### src/rtl/alu_pkg.sv
// Shared definitions for the ALU command sequencer: opcodes, legality check
// and the command FSM state encoding.
package alu_pkg;

  localparam logic [7:0] OP_ADD = 8'h00;
  localparam logic [7:0] OP_1   = 8'h01;
  localparam logic [7:0] OP_2   = 8'h02;
  localparam logic [7:0] OP_3   = 8'h03;
  localparam logic [7:0] OP_4   = 8'h04;
  localparam logic [7:0] OP_8   = 8'h08;

  typedef enum logic [2:0] {
    IDLE    = 3'd0,
    GET_A   = 3'd1,
    GET_B   = 3'd2,
    EXEC    = 3'd3,
    SEND_HI = 3'd4,
    SEND_LO = 3'd5
  } state_e;

  // Opcode bytes the ALU understands; anything else is dropped and counted.
  function automatic logic is_legal_op(input logic [7:0] op);
    logic legal;
    case (op)
      OP_ADD, OP_1, OP_2, OP_3, OP_4, OP_8: legal = 1'b1;
      default:                              legal = 1'b0;
    endcase
    return legal;
  endfunction

endpackage

### src/rtl/alu_cmd_sequencer_if.sv
// Byte-stream interface of the sequencer: a command input stream and a
// result output stream, both valid/ready.
interface alu_cmd_sequencer_if;

  logic [7:0] in_data;
  logic       in_valid;
  logic       in_ready;
  logic [7:0] out_data;
  logic       out_valid;
  logic       out_ready;

  // Host / bridge side: produces commands, consumes results.
  modport master (
    output in_data,
    output in_valid,
    input  in_ready,
    input  out_data,
    input  out_valid,
    output out_ready
  );

  // Sequencer side: consumes commands, produces results.
  modport slave (
    input  in_data,
    input  in_valid,
    output in_ready,
    output out_data,
    output out_valid,
    input  out_ready
  );

endinterface

### src/rtl/alu_cmd_sequencer.sv
// Command front end for the combinational ALU. Parses opcode/A/B bytes from
// the input stream, drives the registered ALU inputs, waits ALU_LAT cycles,
// then returns the 16-bit result as two bytes, high byte first.
module alu_cmd_sequencer
  import alu_pkg::*;
#(
  parameter int ALU_LAT = 1,
  parameter int OP_W    = 6
) (
  input  logic                 clk,
  input  logic                 rst,
  alu_cmd_sequencer_if.slave   bus,
  output logic [7:0]           alu_a,
  output logic [7:0]           alu_b,
  output logic [OP_W-1:0]      alu_op,
  input  logic [15:0]          alu_result,
  output logic                 busy,
  output logic [7:0]           err_cnt
);

  localparam logic [3:0] LAT = 4'(ALU_LAT);

  state_e            state_q, state_d;
  logic [7:0]        alu_a_q, alu_a_d;
  logic [7:0]        alu_b_q, alu_b_d;
  logic [OP_W-1:0]   alu_op_q, alu_op_d;
  logic [7:0]        res_lo_q, res_lo_d;
  logic [7:0]        out_data_q, out_data_d;
  logic              out_valid_q, out_valid_d;
  logic [7:0]        err_cnt_q, err_cnt_d;
  logic [3:0]        lat_cnt_q, lat_cnt_d;

  logic              in_ready;
  logic              in_accept;
  logic              out_xfer;

  // Only the three parsing states take bytes; everything else backpressures.
  always_comb begin
    in_ready  = (state_q == IDLE) || (state_q == GET_A) || (state_q == GET_B);
    in_accept = in_ready && bus.in_valid;
    out_xfer  = out_valid_q && bus.out_ready;
  end

  // Next-state and datapath updates for the command FSM.
  always_comb begin
    state_d     = state_q;
    alu_a_d     = alu_a_q;
    alu_b_d     = alu_b_q;
    alu_op_d    = alu_op_q;
    res_lo_d    = res_lo_q;
    out_data_d  = out_data_q;
    out_valid_d = out_valid_q;
    err_cnt_d   = err_cnt_q;
    lat_cnt_d   = lat_cnt_q;

    unique case (state_q)
      IDLE: begin
        if (in_accept) begin
          if (is_legal_op(bus.in_data)) begin
            alu_op_d = bus.in_data[OP_W-1:0];
            state_d  = GET_A;
          end else if (err_cnt_q != 8'hFF) begin
            err_cnt_d = err_cnt_q + 8'd1;
          end
        end
      end
      GET_A: begin
        if (in_accept) begin
          alu_a_d = bus.in_data;
          state_d = GET_B;
        end
      end
      GET_B: begin
        if (in_accept) begin
          alu_b_d   = bus.in_data;
          lat_cnt_d = LAT;
          state_d   = EXEC;
        end
      end
      EXEC: begin
        if (lat_cnt_q == 4'd0) begin
          res_lo_d    = alu_result[7:0];
          out_data_d  = alu_result[15:8];
          out_valid_d = 1'b1;
          state_d     = SEND_HI;
        end else begin
          lat_cnt_d = lat_cnt_q - 4'd1;
        end
      end
      SEND_HI: begin
        if (out_xfer) begin
          out_data_d = res_lo_q;
          state_d    = SEND_LO;
        end
      end
      SEND_LO: begin
        if (out_xfer) begin
          out_valid_d = 1'b0;
          state_d     = IDLE;
        end
      end
      default: state_d = IDLE;
    endcase
  end

  // State and datapath registers; reset aborts any command in flight.
  always_ff @(posedge clk or posedge rst) begin
    if (rst) begin
      state_q     <= IDLE;
      alu_a_q     <= '0;
      alu_b_q     <= '0;
      alu_op_q    <= '0;
      res_lo_q    <= '0;
      out_data_q  <= '0;
      out_valid_q <= 1'b0;
      err_cnt_q   <= '0;
      lat_cnt_q   <= '0;
    end else begin
      state_q     <= state_d;
      alu_a_q     <= alu_a_d;
      alu_b_q     <= alu_b_d;
      alu_op_q    <= alu_op_d;
      res_lo_q    <= res_lo_d;
      out_data_q  <= out_data_d;
      out_valid_q <= out_valid_d;
      err_cnt_q   <= err_cnt_d;
      lat_cnt_q   <= lat_cnt_d;
    end
  end

  assign bus.in_ready  = in_ready;
  assign bus.out_data  = out_data_q;
  assign bus.out_valid = out_valid_q;
  assign alu_a         = alu_a_q;
  assign alu_b         = alu_b_q;
  assign alu_op        = alu_op_q;
  assign busy          = (state_q != IDLE);
  assign err_cnt       = err_cnt_q;

endmodule

### src/flat_wrapper.sv
// flat-port wrapper written by rule: the top's interface ports become plain ports
module alu_cmd_sequencer_flat import alu_pkg::*;
#(
  parameter int ALU_LAT = 1,
  parameter int OP_W    = 6
)
  (clk, rst, alu_a, alu_b, alu_op, alu_result, busy, err_cnt, bus_in_data, bus_in_valid, bus_in_ready, bus_out_data, bus_out_valid, bus_out_ready);
  alu_cmd_sequencer_if bus_i ();
  input  logic clk;
  input  logic rst;
  output logic [7:0] alu_a;
  output logic [7:0] alu_b;
  output logic [OP_W-1:0] alu_op;
  input  logic [15:0] alu_result;
  output logic busy;
  output logic [7:0] err_cnt;
  input wire logic [$bits(bus_i.in_data)-1:0] bus_in_data;
  input wire logic [$bits(bus_i.in_valid)-1:0] bus_in_valid;
  output wire logic [$bits(bus_i.in_ready)-1:0] bus_in_ready;
  output wire logic [$bits(bus_i.out_data)-1:0] bus_out_data;
  output wire logic [$bits(bus_i.out_valid)-1:0] bus_out_valid;
  input wire logic [$bits(bus_i.out_ready)-1:0] bus_out_ready;
  assign bus_i.in_data = bus_in_data;
  assign bus_i.in_valid = bus_in_valid;
  assign bus_in_ready = bus_i.in_ready;
  assign bus_out_data = bus_i.out_data;
  assign bus_out_valid = bus_i.out_valid;
  assign bus_i.out_ready = bus_out_ready;
  alu_cmd_sequencer #(.ALU_LAT(ALU_LAT), .OP_W(OP_W)) u_core (.clk(clk), .rst(rst), .bus(bus_i), .alu_a(alu_a), .alu_b(alu_b), .alu_op(alu_op), .alu_result(alu_result), .busy(busy), .err_cnt(err_cnt));
endmodule
### config.mk
export PLATFORM = asap7
export DESIGN_NAME = alu_cmd_sequencer_flat
export DESIGN_NICKNAME = d
export VERILOG_FILES = /design/src/rtl/alu_pkg.sv /design/src/rtl/alu_cmd_sequencer_if.sv /design/src/rtl/alu_cmd_sequencer.sv /design/src/flat_wrapper.sv
export SDC_FILE = /design/constraint.sdc
export NUM_CORES = 1
export LEC_CHECK = 0
export BUFFER_PORTS_ARGS = -buffer_cell BUFx2_ASAP7_75t_R
export CORE_ASPECT_RATIO = 1.4
export CORE_UTILIZATION = 45
export CORNER = BC
export CTS_CLUSTER_DIAMETER = 25
export CTS_CLUSTER_SIZE = 14
export DETAILED_ROUTE_END_ITERATION = 7
export GPL_TIMING_DRIVEN = 0
export PLACE_DENSITY = 0.69
export SLEW_MARGIN = 20
export SYNTH_ARGS = -nofsm -noshare
export SYNTH_HDL_FRONTEND = slang
export SYNTH_SLANG_ARGS = --single-unit
### constraint.sdc
# times in ps, capacitances in fF
create_clock -name clk -period 225 [get_ports clk]
set_clock_uncertainty 5 [all_clocks]
set_input_delay 11.25 -clock clk [delete_from_list [all_inputs] [get_ports clk]]
set_output_delay 11.25 -clock clk [all_outputs]
set_load 2 [all_outputs]
After elaboration in Yosys (flattened, before gate mapping)
Index checks and enable logic that the tools add are counted.

Add/sub/neg operators: 2. Equal/unequal tests: 19. Muxes and demuxes: 20. Bitwise gates (word level): 1. Reductions and logical operators: 21.

Operators by type and width (count): 3-bit 2-to-1 mux (7); 3-bit case mux with 6 select lines (1); 8-bit by 2-bit == test with 1-bit output, second input constant (2); 8-bit 2-to-1 mux (2); 8-bit case mux with 2 select lines (1); 2-bit by 1-bit inequality test with 1-bit output, second input constant (6); 3-bit AND reduction (4); 8-bit by 1-bit adder with 8-bit output, second input constant (1); 8-bit by 1-bit == test with 1-bit output, second input constant (1); 8-bit by 3-bit == test with 1-bit output, second input constant (1); 8-bit by 4-bit == test with 1-bit output, second input constant (1); 8-bit logical NOT (1); 4-bit 2-to-1 mux (2); 8-bit inequality test, second input constant (1); 4-bit case mux with 2 select lines (1); 7-bit AND reduction (1); 3-bit by 2-bit == test with 1-bit output, second input constant (2); 3-bit == test, second input constant (2); 2-bit AND reduction (3); 2-bit nonzero test (3); 6-bit OR reduction (1); 1-bit 2-to-1 mux (5); 4-bit logical NOT (1); 2-bit inequality test, second input constant (2); other kinds (9) (11).

Register bits after elaboration: 54. Input bits: 28. Output and inout bits: 41. Word-level logic and storage cells: 72.

Logic depth before layout (Yosys ltp)
Gate-level depths: netlist (run 1).

Word-level depth: 9. Mapped depth: 8. Gate-level depth less buffers: 5.

Least setup slack after synthesis (run 1)
No wires, ideal clock.

Path kind: reg-to-reg. Start: reg u_core.err_cnt_q[1] (netlist: u_core.err_cnt[1]). End: reg u_core.err_cnt_q[5] (netlist: u_core.err_cnt[5]). Arrival: 187.2 ps. Path slack: 17.5 ps. Stages on the path, launching flop included: 6. Cell sequence: DFFASRHQNx1 OR4x1 OR5x1 NAND3x2 OR3x2 XNOR2x1.

Word-level cells in the longest chain between the ends: 2. Elaborated cells on any way between the ends: 3.

RTL lines: start: declaration (RTL line alu_cmd_sequencer.sv:30) `logic [7:0] err_cnt_q, err_cnt_d;`; start signal: assignment (RTL line alu_cmd_sequencer.sv:126) `err_cnt_q <= err_cnt_d;`; parallel branches: the longest is 2 deep, another holds 8-bit by 1-bit adder with 8-bit output.

Parallel ways; which one is timed is not known. A chain may end at the register's enable or synchronous reset.

Final worst setup path (run 1)
Start: reg u_core.err_cnt_q[1] (netlist: u_core.err_cnt[1]). End: reg u_core.err_cnt_q[2] (netlist: u_core.err_cnt[2]).

Same word-level chain as after synthesis.

==> results of run 1 <==
[layer usage]
metal / track usage / vias to the layer above
M1: - / 1152
M2: 0.152 / 1537
M3: 0.160 / 130
M4: 0.0221 / 47
M5: 0.0323 / 0
M6: 0 / 0
M7: 0 / -
[layout make-up]
type                       instances  area, µm²  area share
sequential                        54       20.5       0.382
multi-input combinational        148       15.4       0.288
timing repair buffer             123       9.21       0.172
tie                               54       2.36      0.0441
tap                               80       2.33      0.0435
inverter                          49       2.17      0.0405
buffer                            11      0.919      0.0171
clock buffer                       6      0.685      0.0128
[flip-flops by register name (all words and copies together), names as in the netlist]
| register | count |
|---|---|
| u_core.alu_op | 6 |
| u_core.err_cnt | 8 |
| u_core.alu_b | 8 |
| u_core.state_q | 3 |
| u_core.res_lo_q | 8 |
| u_core.bus.out_data | 8 |
| u_core.lat_cnt_q | 4 |
| u_core.alu_a | 8 |
| u_core.bus.out_valid | 1 |
[cell usage after synthesis, types with 2 or more instances]
master       count  area, µm²
DFFASRHQNx1     54       20.5
OR2x2            8      0.700
OR3x1            5      0.437
OA21x2          31       3.16
OAI21x1          4      0.467
AO21x1           5      0.437
AND3x1           3      0.262
BUFx3            5      0.437
NAND3x1          2      0.321
AND2x2           6      0.525
BUFx2            5      0.365
XNOR2x1          3      0.525
AOI21x1          9       1.05
NAND2x1         32       2.80
OR4x1            8      0.816
OA211x2         10       1.17
INVx1           48       2.10
NOR2x1           8      0.700
AND4x1           2      0.204
NAND3x2          2      0.583
OR5x1            2      0.233
OR3x2            2      0.204
[power by group]
| group | internal, mW | switching (mW) | leakage (nW) |
|---|---|---|---|
| Sequential | 0.255 | 0.00228 | 6.19 |
| Clock | 0.0739 | 0.105 | 0.533 |
| Combinational | 0.0336 | 0.0334 | 24.0 |
[worst paths after layout]
check / start / endpoint / slack [ps] / cells past startpoint
min: rst / u_core.bus.out_data[2] / -0.4 / 4
max reg2reg: u_core.err_cnt[1] / u_core.err_cnt[2] / 7 / 5
min reg2reg: u_core.bus.out_data[2] / u_core.bus.out_data[2] / 34 / 1
max: u_core.err_cnt[1] / u_core.err_cnt[2] / 7 / 5
min in group clk: alu_result[12] / u_core.bus.out_data[4] / 1 / 5
max in group asynchronous: rst / u_core.alu_b[3] / 158 / 5
[logic make-up after synthesis]
family / count (synthesis) / share of synthesized area
buffers and inverters: 60 / 0.0788
other: 1 / 0.00112
AOI/OAI and AO/OA: 63 / 0.176
xor gates and xnor gates: 4 / 0.0176
DFF: 54 / 0.524
and+or+nand+nor: 81 / 0.202
[worst max-delay path: cells and delay by family, from the launching register on]
kind                      cells  cell delay, ps
and+or+nand+nor               4             128
DFF                           1              56
xor gates and xnor gates      1              15
[what timing repair did]
item	CTS	global route
resized for setup	0	0
hold buffers	52	2
endpoints found under the hold margin	62	2
setup buffers	0	0
==> metrics.log, run 1 <==
INFO  metric result_of_the_run = finished, violations left
INFO  metric violations = negative hold slack
INFO  metric core_area = 84.6 µm²
INFO  metric report.final.setup_viol = 0
INFO  metric syn-cell-area = ~39 µm²
INFO  metric critical_path_class = reg2reg
INFO  metric buffer_ports.inserted = 68
INFO  metric ys_seq_area_frac = 0.524
INFO  metric synth_cells = 263
INFO  metric slew_violations = 0
INFO  metric cts_tree = built
INFO  metric place.detailed.hpwl = 556 µm
INFO  metric synth-main-ff-cell = DFFASRHQNx1
INFO  metric design.die.area = 129 µm²
INFO  metric hold_viol_final = 1
INFO  metric clock-root-buffer = BUFx4
INFO  metric clk-insertion-delay-late = 43 ps
INFO  metric floorplan.initialDensity = 0.462
INFO  metric wl_m3 = 394 µm
INFO  metric tritoncts.num_buffers = 5
INFO  metric ys_ff_latch = between 50 and 60
INFO  metric fin_worst_hold_slack = -0.416 ps
INFO  metric chipHeight = roughly 13 µm
INFO  metric stdcell_area = between 50 and 60 µm²
INFO  metric timing.critical_path.slowest_stage_cell = DFFASRHQNx1
INFO  metric drt-vias-per-instance = between 5 and 6
INFO  metric cp_data_required_time = between 200 and 300 ps
INFO  metric static-leakage-power = just over 30 nW
INFO  metric distinct_cell_type_count_of_the_synthesized_netlist = 31
INFO  metric route.detailed.drc = 0
INFO  metric cellPowerDensity = ~9400 nW/µm²
INFO  metric layout.cells.most_common = BUFx2
INFO  metric cts-root-to-sink-buffers = 2
INFO  metric clock_input_transition_at_the_sequential_cells_of_the_worst_setup_and_hold_paths = between 20 and 25 ps
INFO  metric grt_start_max_net_pins = 31
INFO  metric routedWlPerCell = roughly 1.4 µm
INFO  metric mostFrequentLayoutCells = 127 x BUFx2, 54 x DFFASRHQNx1, 54 x TIEHIx1, 47 x INVx1, 32 x NAND2x1
INFO  metric critical_path.max_stage_delay = approximately 56 ps
INFO  metric critical_path.cell_chain = OR4x1 -> OR5x1 -> NAND3x2 -> OR3x2 -> XNOR2x1
INFO  metric route.vias.total = 2866
INFO  metric async_reset_ff_frac = 1.00
INFO  metric max_freq = around 4600 MHz
INFO  metric final_cell_count_no_fill = 525
INFO  metric holdCritPathClass = in2async
INFO  metric layout.core_utilization = 0.634
INFO  metric synth_warnings = 1
INFO  metric number_of_iterations_in_the_first_detailed_routing_pass = 3
INFO  metric synth_area_per_cell = about 0.15 µm²
INFO  metric ctsHtreeMaxLevel = 2
INFO  metric area_delta_synth_final = 37.3%
INFO  metric layout-drive-gt1-share = 0.458
INFO  metric final_min_period_over_clock_period = 0.971
INFO  metric layout.filler_cells = roughly 460
INFO  metric io-pin-count = 69
INFO  metric die_w = 9.87 µm
INFO  metric fin_tns_setup = 0 ps
INFO  metric grt_pass1_vias = between 2000 and 3000
INFO  metric antenna_cells_inserted = 0
INFO  metric crit_path_start_kind = register
INFO  metric grt_residual_overflow = 0
INFO  metric period_minus_slack = 218 ps
INFO  metric grt_pass1_wl = between 1000 and 1500 µm
INFO  metric numClockSinks = 54
INFO  metric preCtsSetupSlack = about 8.2 ps
INFO  metric gp_congestion = about 0.57
INFO  metric maxSlewHeadroom = 0.711
INFO  metric nets = approximately 470
INFO  metric placed_cells_incl_taps = roughly 470
INFO  metric crit_path_end_kind = register
INFO  metric signal_arrival_time_at_the_worst_endpoint = between 200 and 250 ps
INFO  metric drt_iter0_drc = 25
INFO  metric route.layer.m2.wl = 264 µm
INFO  metric timing.critical_path.fanout_max = 7
INFO  metric wl = about 750 µm
INFO  metric timing_worst_slew_pin_value = 92.6 ps
INFO  metric setup_ws = 6.60 ps
INFO  metric detail-route-antenna-nets = 0
INFO  metric placement.cell_area = 49.0 µm²
INFO  metric top_layer_used = M5
INFO  metric global_router_s_overall_resource_usage = 0.0749
INFO  metric maxCapViolations = 0
INFO  metric post-layout-total-power = 0.503 mW
INFO  metric grt_setup_unrepaired = no
INFO  metric placement_rows = 40
INFO  metric vdd_ir_drop_max = between 3 and 4 mV
INFO  metric dr_wl_m4 = a little under 50 µm
No activity file was read; power rests on OpenSTA's default activity.
==> inputs of run 2 (changes only) <==
--- a/config.mk
+++ b/config.mk
@@ -15,5 +15,5 @@
 export GPL_TIMING_DRIVEN = 0
 export PLACE_DENSITY = 0.69
-export SLEW_MARGIN = 20
+export SLEW_MARGIN = 25
 export SYNTH_ARGS = -nofsm -noshare
 export SYNTH_HDL_FRONTEND = slang
==> constraint.sdc (replaced) <==
# times in ps, capacitances in fF
create_clock -name clk -period 225 [get_ports clk]
set_clock_uncertainty 5 [all_clocks]
set_input_delay 22.5 -clock clk [delete_from_list [all_inputs] [get_ports clk]]
set_output_delay 22.5 -clock clk [all_outputs]
set_load 2 [all_outputs]
==> metrics.log, run 2 (synthesis gave the netlist of run 1 again) <==
INFO  metric result_of_the_run = finished clean (was finished, violations left)
INFO  metric grt_pass1_vias = 2780 (was 2860)
INFO  metric place.detailed.hpwl = 556 µm (unchanged)
INFO  metric drt_iter0_drc = 27 (was 25)
INFO  metric stdcell_area = 52.3 µm² (was 53.6 µm²)
INFO  metric numClockSinks = 54 (unchanged)
INFO  metric cts_resized = 0 (unchanged)
INFO  metric layout.core_utilization = 0.618 (was 0.634)
INFO  metric grt_setup_unrepaired = no (unchanged)
INFO  metric antenna_cells_inserted = 0 (unchanged)
INFO  metric detail-route-antenna-nets = 0 (unchanged)
INFO  metric gp_congestion = 0.571 (unchanged)
INFO  metric signal_arrival_time_at_the_worst_endpoint = 245 ps (about the same)
INFO  metric fin_tns_setup = 0 ps (unchanged)
INFO  metric placement_rows = 40 (unchanged)
INFO  metric ff_latch_area = 20.5 µm² (unchanged)
INFO  metric number_of_iterations_in_the_first_detailed_routing_pass = 3 (unchanged)
INFO  metric worst_path_dominant_cell_family = simple AND/OR/NAND/NOR gates (unchanged)
INFO  metric multiInputGateArea = 15.4 µm² (unchanged)
INFO  metric design.die.area = 129 µm² (unchanged)
INFO  metric hold_viol_final = 0 (was 1)
INFO  metric ctsHtreeMaxLevel = 2 (unchanged)
INFO  metric clock_input_transition_at_the_sequential_cells_of_the_worst_setup_and_hold_paths = 20 ps (about the same)
INFO  metric final_min_period_over_clock_period = 0.971 (about the same)
INFO  metric report.final.setup_viol = 0 (unchanged)
INFO  metric layout-drive-gt1-share = 0.436 (was 0.458)
INFO  metric wl = 725 µm (was 749 µm)
INFO  metric static-leakage-power = 29.7 nW (was 30.7 nW)
INFO  metric grt_residual_overflow = 0 (unchanged)
INFO  metric slew_violations = 0 (unchanged)
INFO  metric timing_worst_slew_pin_value = 93.0 ps (was 92.6 ps)
INFO  metric routedWlPerCell = 1.43 µm (about the same)
INFO  metric crit_path_end_kind = register (unchanged)
INFO  metric cts_tree = built (unchanged)
INFO  metric grt_pass1_wl = 1210 µm (was 1250 µm)
INFO  metric grt_start_max_net_pins = 31 (unchanged)
INFO  metric io-pin-count = 69 (unchanged)
INFO  metric die_w = 9.87 µm (unchanged)
INFO  metric holdCritPathClass = in2reg (was in2async)
INFO  metric core_area = 84.6 µm² (unchanged)
INFO  metric final_cell_count_no_fill = 507 (was 525)
INFO  metric floorplan.initialDensity = 0.462 (unchanged)
INFO  metric area_delta_synth_final = 34.0% (was 37.3%)
INFO  metric setup_ws = 6.60 ps (about the same)
INFO  metric vdd_ir_drop_max = 4.14 mV (was 3.89 mV)
INFO  metric max_freq = 4580 MHz (about the same)
INFO  metric cellPowerDensity = 9530 nW/µm² (was 9380 nW/µm²)
INFO  metric critical_path.max_stage_delay = 56 ps (about the same)
INFO  metric maxSlewHeadroom = 0.709 (was 0.711)
INFO  metric maxCapViolations = 0 (unchanged)
INFO  metric mostFrequentLayoutCells = 109 x BUFx2, 54 x DFFASRHQNx1, 54 x TIEHIx1, 47 x INVx1, 32 x NAND2x1 (was 127 x BUFx2, 54 x DFFASRHQNx1, 54 x TIEHIx1, 47 x INVx1, 32 x NAND2x1)
INFO  metric period_minus_slack = 218 ps (about the same)
INFO  metric tritoncts.num_buffers = 5 (unchanged)
INFO  metric hold_buffers = 30 (was 52)
INFO  metric preCtsSetupSlack = 8.22 ps (unchanged)
INFO  metric layout.cells.most_common = BUFx2 (unchanged)
INFO  metric placed_cells_incl_taps = 465 (unchanged)
INFO  metric critical_path.cell_chain = OR4x1 -> OR5x1 -> NAND3x2 -> OR3x2 -> XNOR2x1 (unchanged)
INFO  metric drt-vias-per-instance = 5.47 (was 5.46)
INFO  metric placement.cell_area = 49.0 µm² (unchanged)
INFO  metric chipHeight = 13.0 µm (unchanged)
INFO  metric timing.critical_path.fanout_max = 7 (unchanged)
INFO  metric critical_path_class = reg2reg (unchanged)
INFO  metric timing.critical_path.slowest_stage_cell = DFFASRHQNx1 (unchanged)
INFO  metric nets = 456 (was 474)
INFO  metric buffer_ports.inserted = 68 (unchanged)
INFO  metric crit_path_start_kind = register (unchanged)
INFO  metric route.vias.total = 2774 (was 2866)
INFO  metric layout.filler_cells = 463 (was 461)
INFO  metric cts-root-to-sink-buffers = 2 (unchanged)
INFO  metric global_router_s_overall_resource_usage = 0.0727 (was 0.0749)
INFO  metric postCtsSetupBuffers = 0 (unchanged)
INFO  metric clk-insertion-delay-late = 43 ps (about the same)
INFO  metric route.detailed.drc = 0 (unchanged)
INFO  metric clock-root-buffer = BUFx4 (unchanged)
INFO  metric cp_data_required_time = 251 ps (about the same)
INFO  metric path_buf_inv = 0 (unchanged)
INFO  metric fin_worst_hold_slack = 1.07 ps (was -0.416 ps)
INFO  metric post-layout-total-power = 0.498 mW (was 0.503 mW)
==> run 2: changes by cell type in the layout (fill, tap and decap cells not counted), sizes merged <==
cell,previous run,this run
BUF,140,122
==> run 2: final timing paths <==
| check | start | to | slack (ps) | depth (start not counted) |
|---|---|---|---|---|
| min in group asynchronous | rst | u_core.bus.out_data[2] | 11 | 4 |
| setup / recovery | u_core.err_cnt[1] | u_core.err_cnt[2] | 7 | 5 |
| hold / removal | alu_result[10] | u_core.bus.out_data[2] | 1 | 4 |
| max in group asynchronous | rst | u_core.alu_a[3] | 147 | 5 |
| setup reg to reg | u_core.err_cnt[1] | u_core.err_cnt[2] | 7 | 5 |
| hold reg to reg | u_core.bus.out_data[4] | u_core.bus.out_data[4] | 34 | 1 |
==> run 2: power by group <==
group          total (mW)  switching [mW]  internal [mW]
combinational      0.0629          0.0321         0.0307
clock               0.178           0.104         0.0739
sequential          0.257         0.00227          0.255
==> run 2: cell type report <==
class,instances,share of cell area
flip-flops and latches,54,0.392
multi-input cells,148,0.295
repair buffers,105,0.151
tie cells,54,0.0452
well taps,80,0.0446
inverters,49,0.0416
plain buffers,11,0.0176
clock buffers,6,0.0131
==> run 2: per-layer routing <==
layer | wire length (µm) | vias to the layer above | track usage
M1 | - | 1116 | -
M2 | 255 | 1486 | 0.149
M3 | 377 | 127 | 0.152
M4 | 48 | 45 | 0.0224
M5 | 43 | 0 | 0.0336
M6 | 0 | 0 | 0
M7 | 0 | - | 0
==> run 2: worst register-to-register path: stages (launching register included) <==
cell and delay (ps):
DFFASRHQNx1 56, OR4x1 42, OR5x1 42, NAND3x2 25, OR3x2 22, XNOR2x1 16
==> inputs of run 3 (changes only) <==
- ABC_AREA: not set -> 1
- RECOVER_POWER: not set -> 50
==> metrics.log, run 3 <==
INFO  metric mostFrequentLayoutCells = 117 x BUFx2, 54 x DFFASRHQNx1, 54 x TIEHIx1, 53 x INVx1, 52 x NOR2x1 (was 109 x BUFx2, 54 x DFFASRHQNx1, 54 x TIEHIx1, 47 x INVx1, 32 x NAND2x1)
INFO  metric report.final.setup_viol = 0 (unchanged)
INFO  metric critical_path_class = reg2reg (unchanged)
INFO  metric maxCapViolations = 0 (unchanged)
INFO  metric buffer_ports.inserted = 68 (unchanged)
INFO  metric synth.most_common_cell = DFFASRHQNx1 (unchanged)
INFO  metric global_router_s_overall_resource_usage = 0.0730 (was 0.0727)
INFO  metric layout.filler_cells = 512 (was 463)
INFO  metric tritoncts.num_buffers = 5 (unchanged)
INFO  metric die_w = 10.2 µm (was 9.87 µm)
INFO  metric ys_seq_area_frac = 0.478 (was 0.524)
INFO  metric synth_warnings = 1 (unchanged)
INFO  metric crit_path_start_kind = register (unchanged)
INFO  metric clk-insertion-delay-late = 43 ps (about the same)
INFO  metric synth_area_per_cell = 0.141 µm² (was 0.148 µm²)
INFO  metric drt-vias-per-instance = 5.33 (was 5.47)
INFO  metric detail-route-antenna-nets = 0 (unchanged)
INFO  metric number_of_iterations_in_the_first_detailed_routing_pass = 2 (was 3)
INFO  metric cellPowerDensity = 33300 nW/µm² (was 9530 nW/µm²)
INFO  metric layout.cells.most_common = BUFx2 (unchanged)
INFO  metric dr_wl_m4 = 72 µm (was 48 µm)
INFO  metric period_minus_slack = 216 ps (was 218 ps)
INFO  metric hold_viol_final = 0 (unchanged)
INFO  metric grt_start_max_net_pins = 32 (was 31)
INFO  metric routedWlPerCell = 1.40 µm (was 1.43 µm)
INFO  metric wl = 783 µm (was 725 µm)
INFO  metric cts_resized = 0 (unchanged)
INFO  metric grt_residual_overflow = 0 (unchanged)
INFO  metric floorplan.initialDensity = 0.460 (was 0.462)
INFO  metric share_of_yosys_cell_area_claimed_by_the_top_area_cell_type = 0.478 (was 0.524)
INFO  metric result_of_the_run = finished clean (unchanged)
INFO  metric clock_input_transition_at_the_sequential_cells_of_the_worst_setup_and_hold_paths = 22 ps (was 20 ps)
INFO  metric timing_worst_slew_pin_value = 147 ps (was 93.0 ps)
INFO  metric static-leakage-power = 26.5 nW (was 29.7 nW)
INFO  metric layout-drive-gt1-share = 0.342 (was 0.436)
INFO  metric ys_ff_latch = 54 (unchanged)
INFO  metric grt_setup_unrepaired = no (unchanged)
INFO  metric placement_rows = 42 (was 40)
INFO  metric final_min_period_over_clock_period = 0.958 (was 0.971)
INFO  metric numClockSinks = 54 (unchanged)
INFO  metric placed_cells_incl_taps = 510 (was 465)
INFO  metric holdCritPathClass = in2reg (unchanged)
INFO  metric async_reset_ff_frac = 1.00 (unchanged)
INFO  metric cts_tree = built (unchanged)
INFO  metric signal_arrival_time_at_the_worst_endpoint = 241 ps (was 245 ps)
INFO  metric wl_m3 = 417 µm (was 377 µm)
INFO  metric grt_pass1_vias = 2968 (was 2780)
INFO  metric cts-root-to-sink-buffers = 2 (unchanged)
INFO  metric drt_iter0_drc = 73 (was 27)
INFO  metric chipHeight = 13.5 µm (was 13.0 µm)
INFO  metric synth_area_leader_cell = DFFASRHQNx1 (unchanged)
INFO  metric gp_congestion = 0.562 (was 0.571)
INFO  metric crit_path_end_kind = register (unchanged)
INFO  metric route.layer.m2.wl = 268 µm (was 255 µm)
INFO  metric final_cell_count_no_fill = 561 (was 507)
INFO  metric syn-cell-area = 42.8 µm² (was 39.0 µm²)
INFO  metric timing.critical_path.fanout_max = 9 (was 7)
INFO  metric slew_violations = 0 (unchanged)
INFO  metric nets = 504 (was 456)
INFO  metric fin_tns_setup = 0 ps (unchanged)
INFO  metric core_area = 93.1 µm² (was 84.6 µm²)
INFO  metric area_delta_synth_final = 32.6% (was 34.0%)
INFO  metric distinct_cell_type_count_of_the_synthesized_netlist = 25 (was 31)
INFO  metric max_freq = 4640 MHz (was 4580 MHz)
INFO  metric route.vias.total = 2989 (was 2774)
INFO  metric io-pin-count = 69 (unchanged)
INFO  metric vdd_ir_drop_max = 9.09 mV (was 4.14 mV)
INFO  metric ctsHtreeMaxLevel = 2 (unchanged)
INFO  metric design.die.area = 139 µm² (was 129 µm²)
INFO  metric grt_pass1_wl = 1300 µm (was 1210 µm)
INFO  metric synth-main-ff-cell = DFFASRHQNx1 (unchanged)
INFO  metric cp_data_required_time = 251 ps (about the same)
INFO  metric synth_area_leaders = DFFASRHQNx1 48%, NOR2x1 11%, OAI21x1 9.0% (was DFFASRHQNx1 52%, OA21x2 8.1%, NAND2x1 7.2%)
INFO  metric antenna_cells_inserted = 0 (unchanged)
INFO  metric synth_cells = 304 (was 263)
INFO  metric maxSlewHeadroom = 0.540 (was 0.709)
INFO  metric place.detailed.hpwl = 585 µm (was 556 µm)
INFO  metric synth.top_cells.by_count = 54 x DFFASRHQNx1, 53 x INVx1, 52 x NOR2x1 (was 54 x DFFASRHQNx1, 48 x INVx1, 32 x NAND2x1)
INFO  metric route.detailed.drc = 0 (unchanged)
INFO  metric clock-root-buffer = BUFx4 (unchanged)
run 3: cell count changes after synthesis, moves of 5 or more:
| cell | before | now |
|---|---|---|
| OA21x2 | 31 | 5 |
| NAND2x1 | 32 | 15 |
| NOR2x2 | 0 | 7 |
| OR4x1 | 8 | 0 |
| INVx1 | 48 | 53 |
| OAI21x1 | 4 | 33 |
| OR2x2 | 8 | 1 |
| OA211x2 | 10 | 0 |
| AO21x1 | 5 | 37 |
| NOR2x1 | 8 | 52 |
| OR3x1 | 5 | 0 |
| BUFx3 | 5 | 0 |
run 3: cell families (layout without fill, tap and decap cells):
logic type	Yosys count	after routing	synth area share
flops	54	54	0.478
simple gates	93	93	0.215
buf+inv	68	188	0.0859
xor+xnor	5	5	0.0187
other cells	1	54	0.00102
compound gates	83	83	0.201
run 3: repair_timing:
item,in CTS,in global routing
hold buffers,39,2
setup endpoints to repair,0,9
hold endpoints to repair,59,3
setup buffers,0,2
run 3: final cells by class:
class	instances	area, µm²	area share
sequential	54	20.5	0.361
multi-input combinational	181	18.6	0.328
timing repair buffer	112	8.19	0.144
inverter	58	2.65	0.0468
tap	84	2.45	0.0432
tie	54	2.36	0.0416
buffer	10	1.02	0.0180
clock buffer	8	0.991	0.0175
run 3: layer usage:
layer	track usage	share of wire
M4	0.0316	0.092
M7	0	0
M2	0.135	0.34
M3	0.164	0.53
M5	0.0240	0.032
M6	0	0
run 3: stage by stage:
stage | cell area, µm² | hold WS [ps] | setup WS (ps) | utilization | power [mW]
CTS | 56.7 | 0.256 | 5.27 | 0.609 | 1.90
finish | 56.7 | 2.76 | 9.49 | 0.610 | 1.89
floorplan | 45.1 | 20.4 | 21.3 | - | 1.46
global placement | 52.5 | 32.2 | 8.56 | 0.564 | 1.65
detailed placement | 52.9 | 32.4 | 7.51 | 0.568 | 1.66
global route | 56.7 | 2.10 | 2.54 | 0.610 | 1.97
run 3: path summary, 6_finish.rpt:
kind / start / to / slack [ps] / cells past startpoint
max: u_core.lat_cnt_q[0] / u_core.bus.out_data[1] / 9 / 8
min: bus_in_data[3] / u_core.alu_a[3] / 3 / 3
max reg2reg: u_core.lat_cnt_q[0] / u_core.bus.out_data[1] / 9 / 8
min reg2reg: u_core.lat_cnt_q[3] / u_core.lat_cnt_q[3] / 37 / 1
max in group asynchronous: rst / u_core.err_cnt[3] / 88 / 5
min in group asynchronous: rst / u_core.alu_op[4] / 29 / 4
run 3: worst max-delay path: stages (launching register included):
cell and delay (ps):
DFFASRHQNx1 58, NAND2x2 17, NOR2x2 14, INVx3 7
NOR2x2 20, NOR2x2 27, OR2x2 24, BUFx6f 16
OAI21x1 10
run 3: power by group:
part	internal [mW]	switching (mW)
registers	0.541	0.101
logic	0.454	0.577
clock network	0.109	0.110
total	1.10	0.788
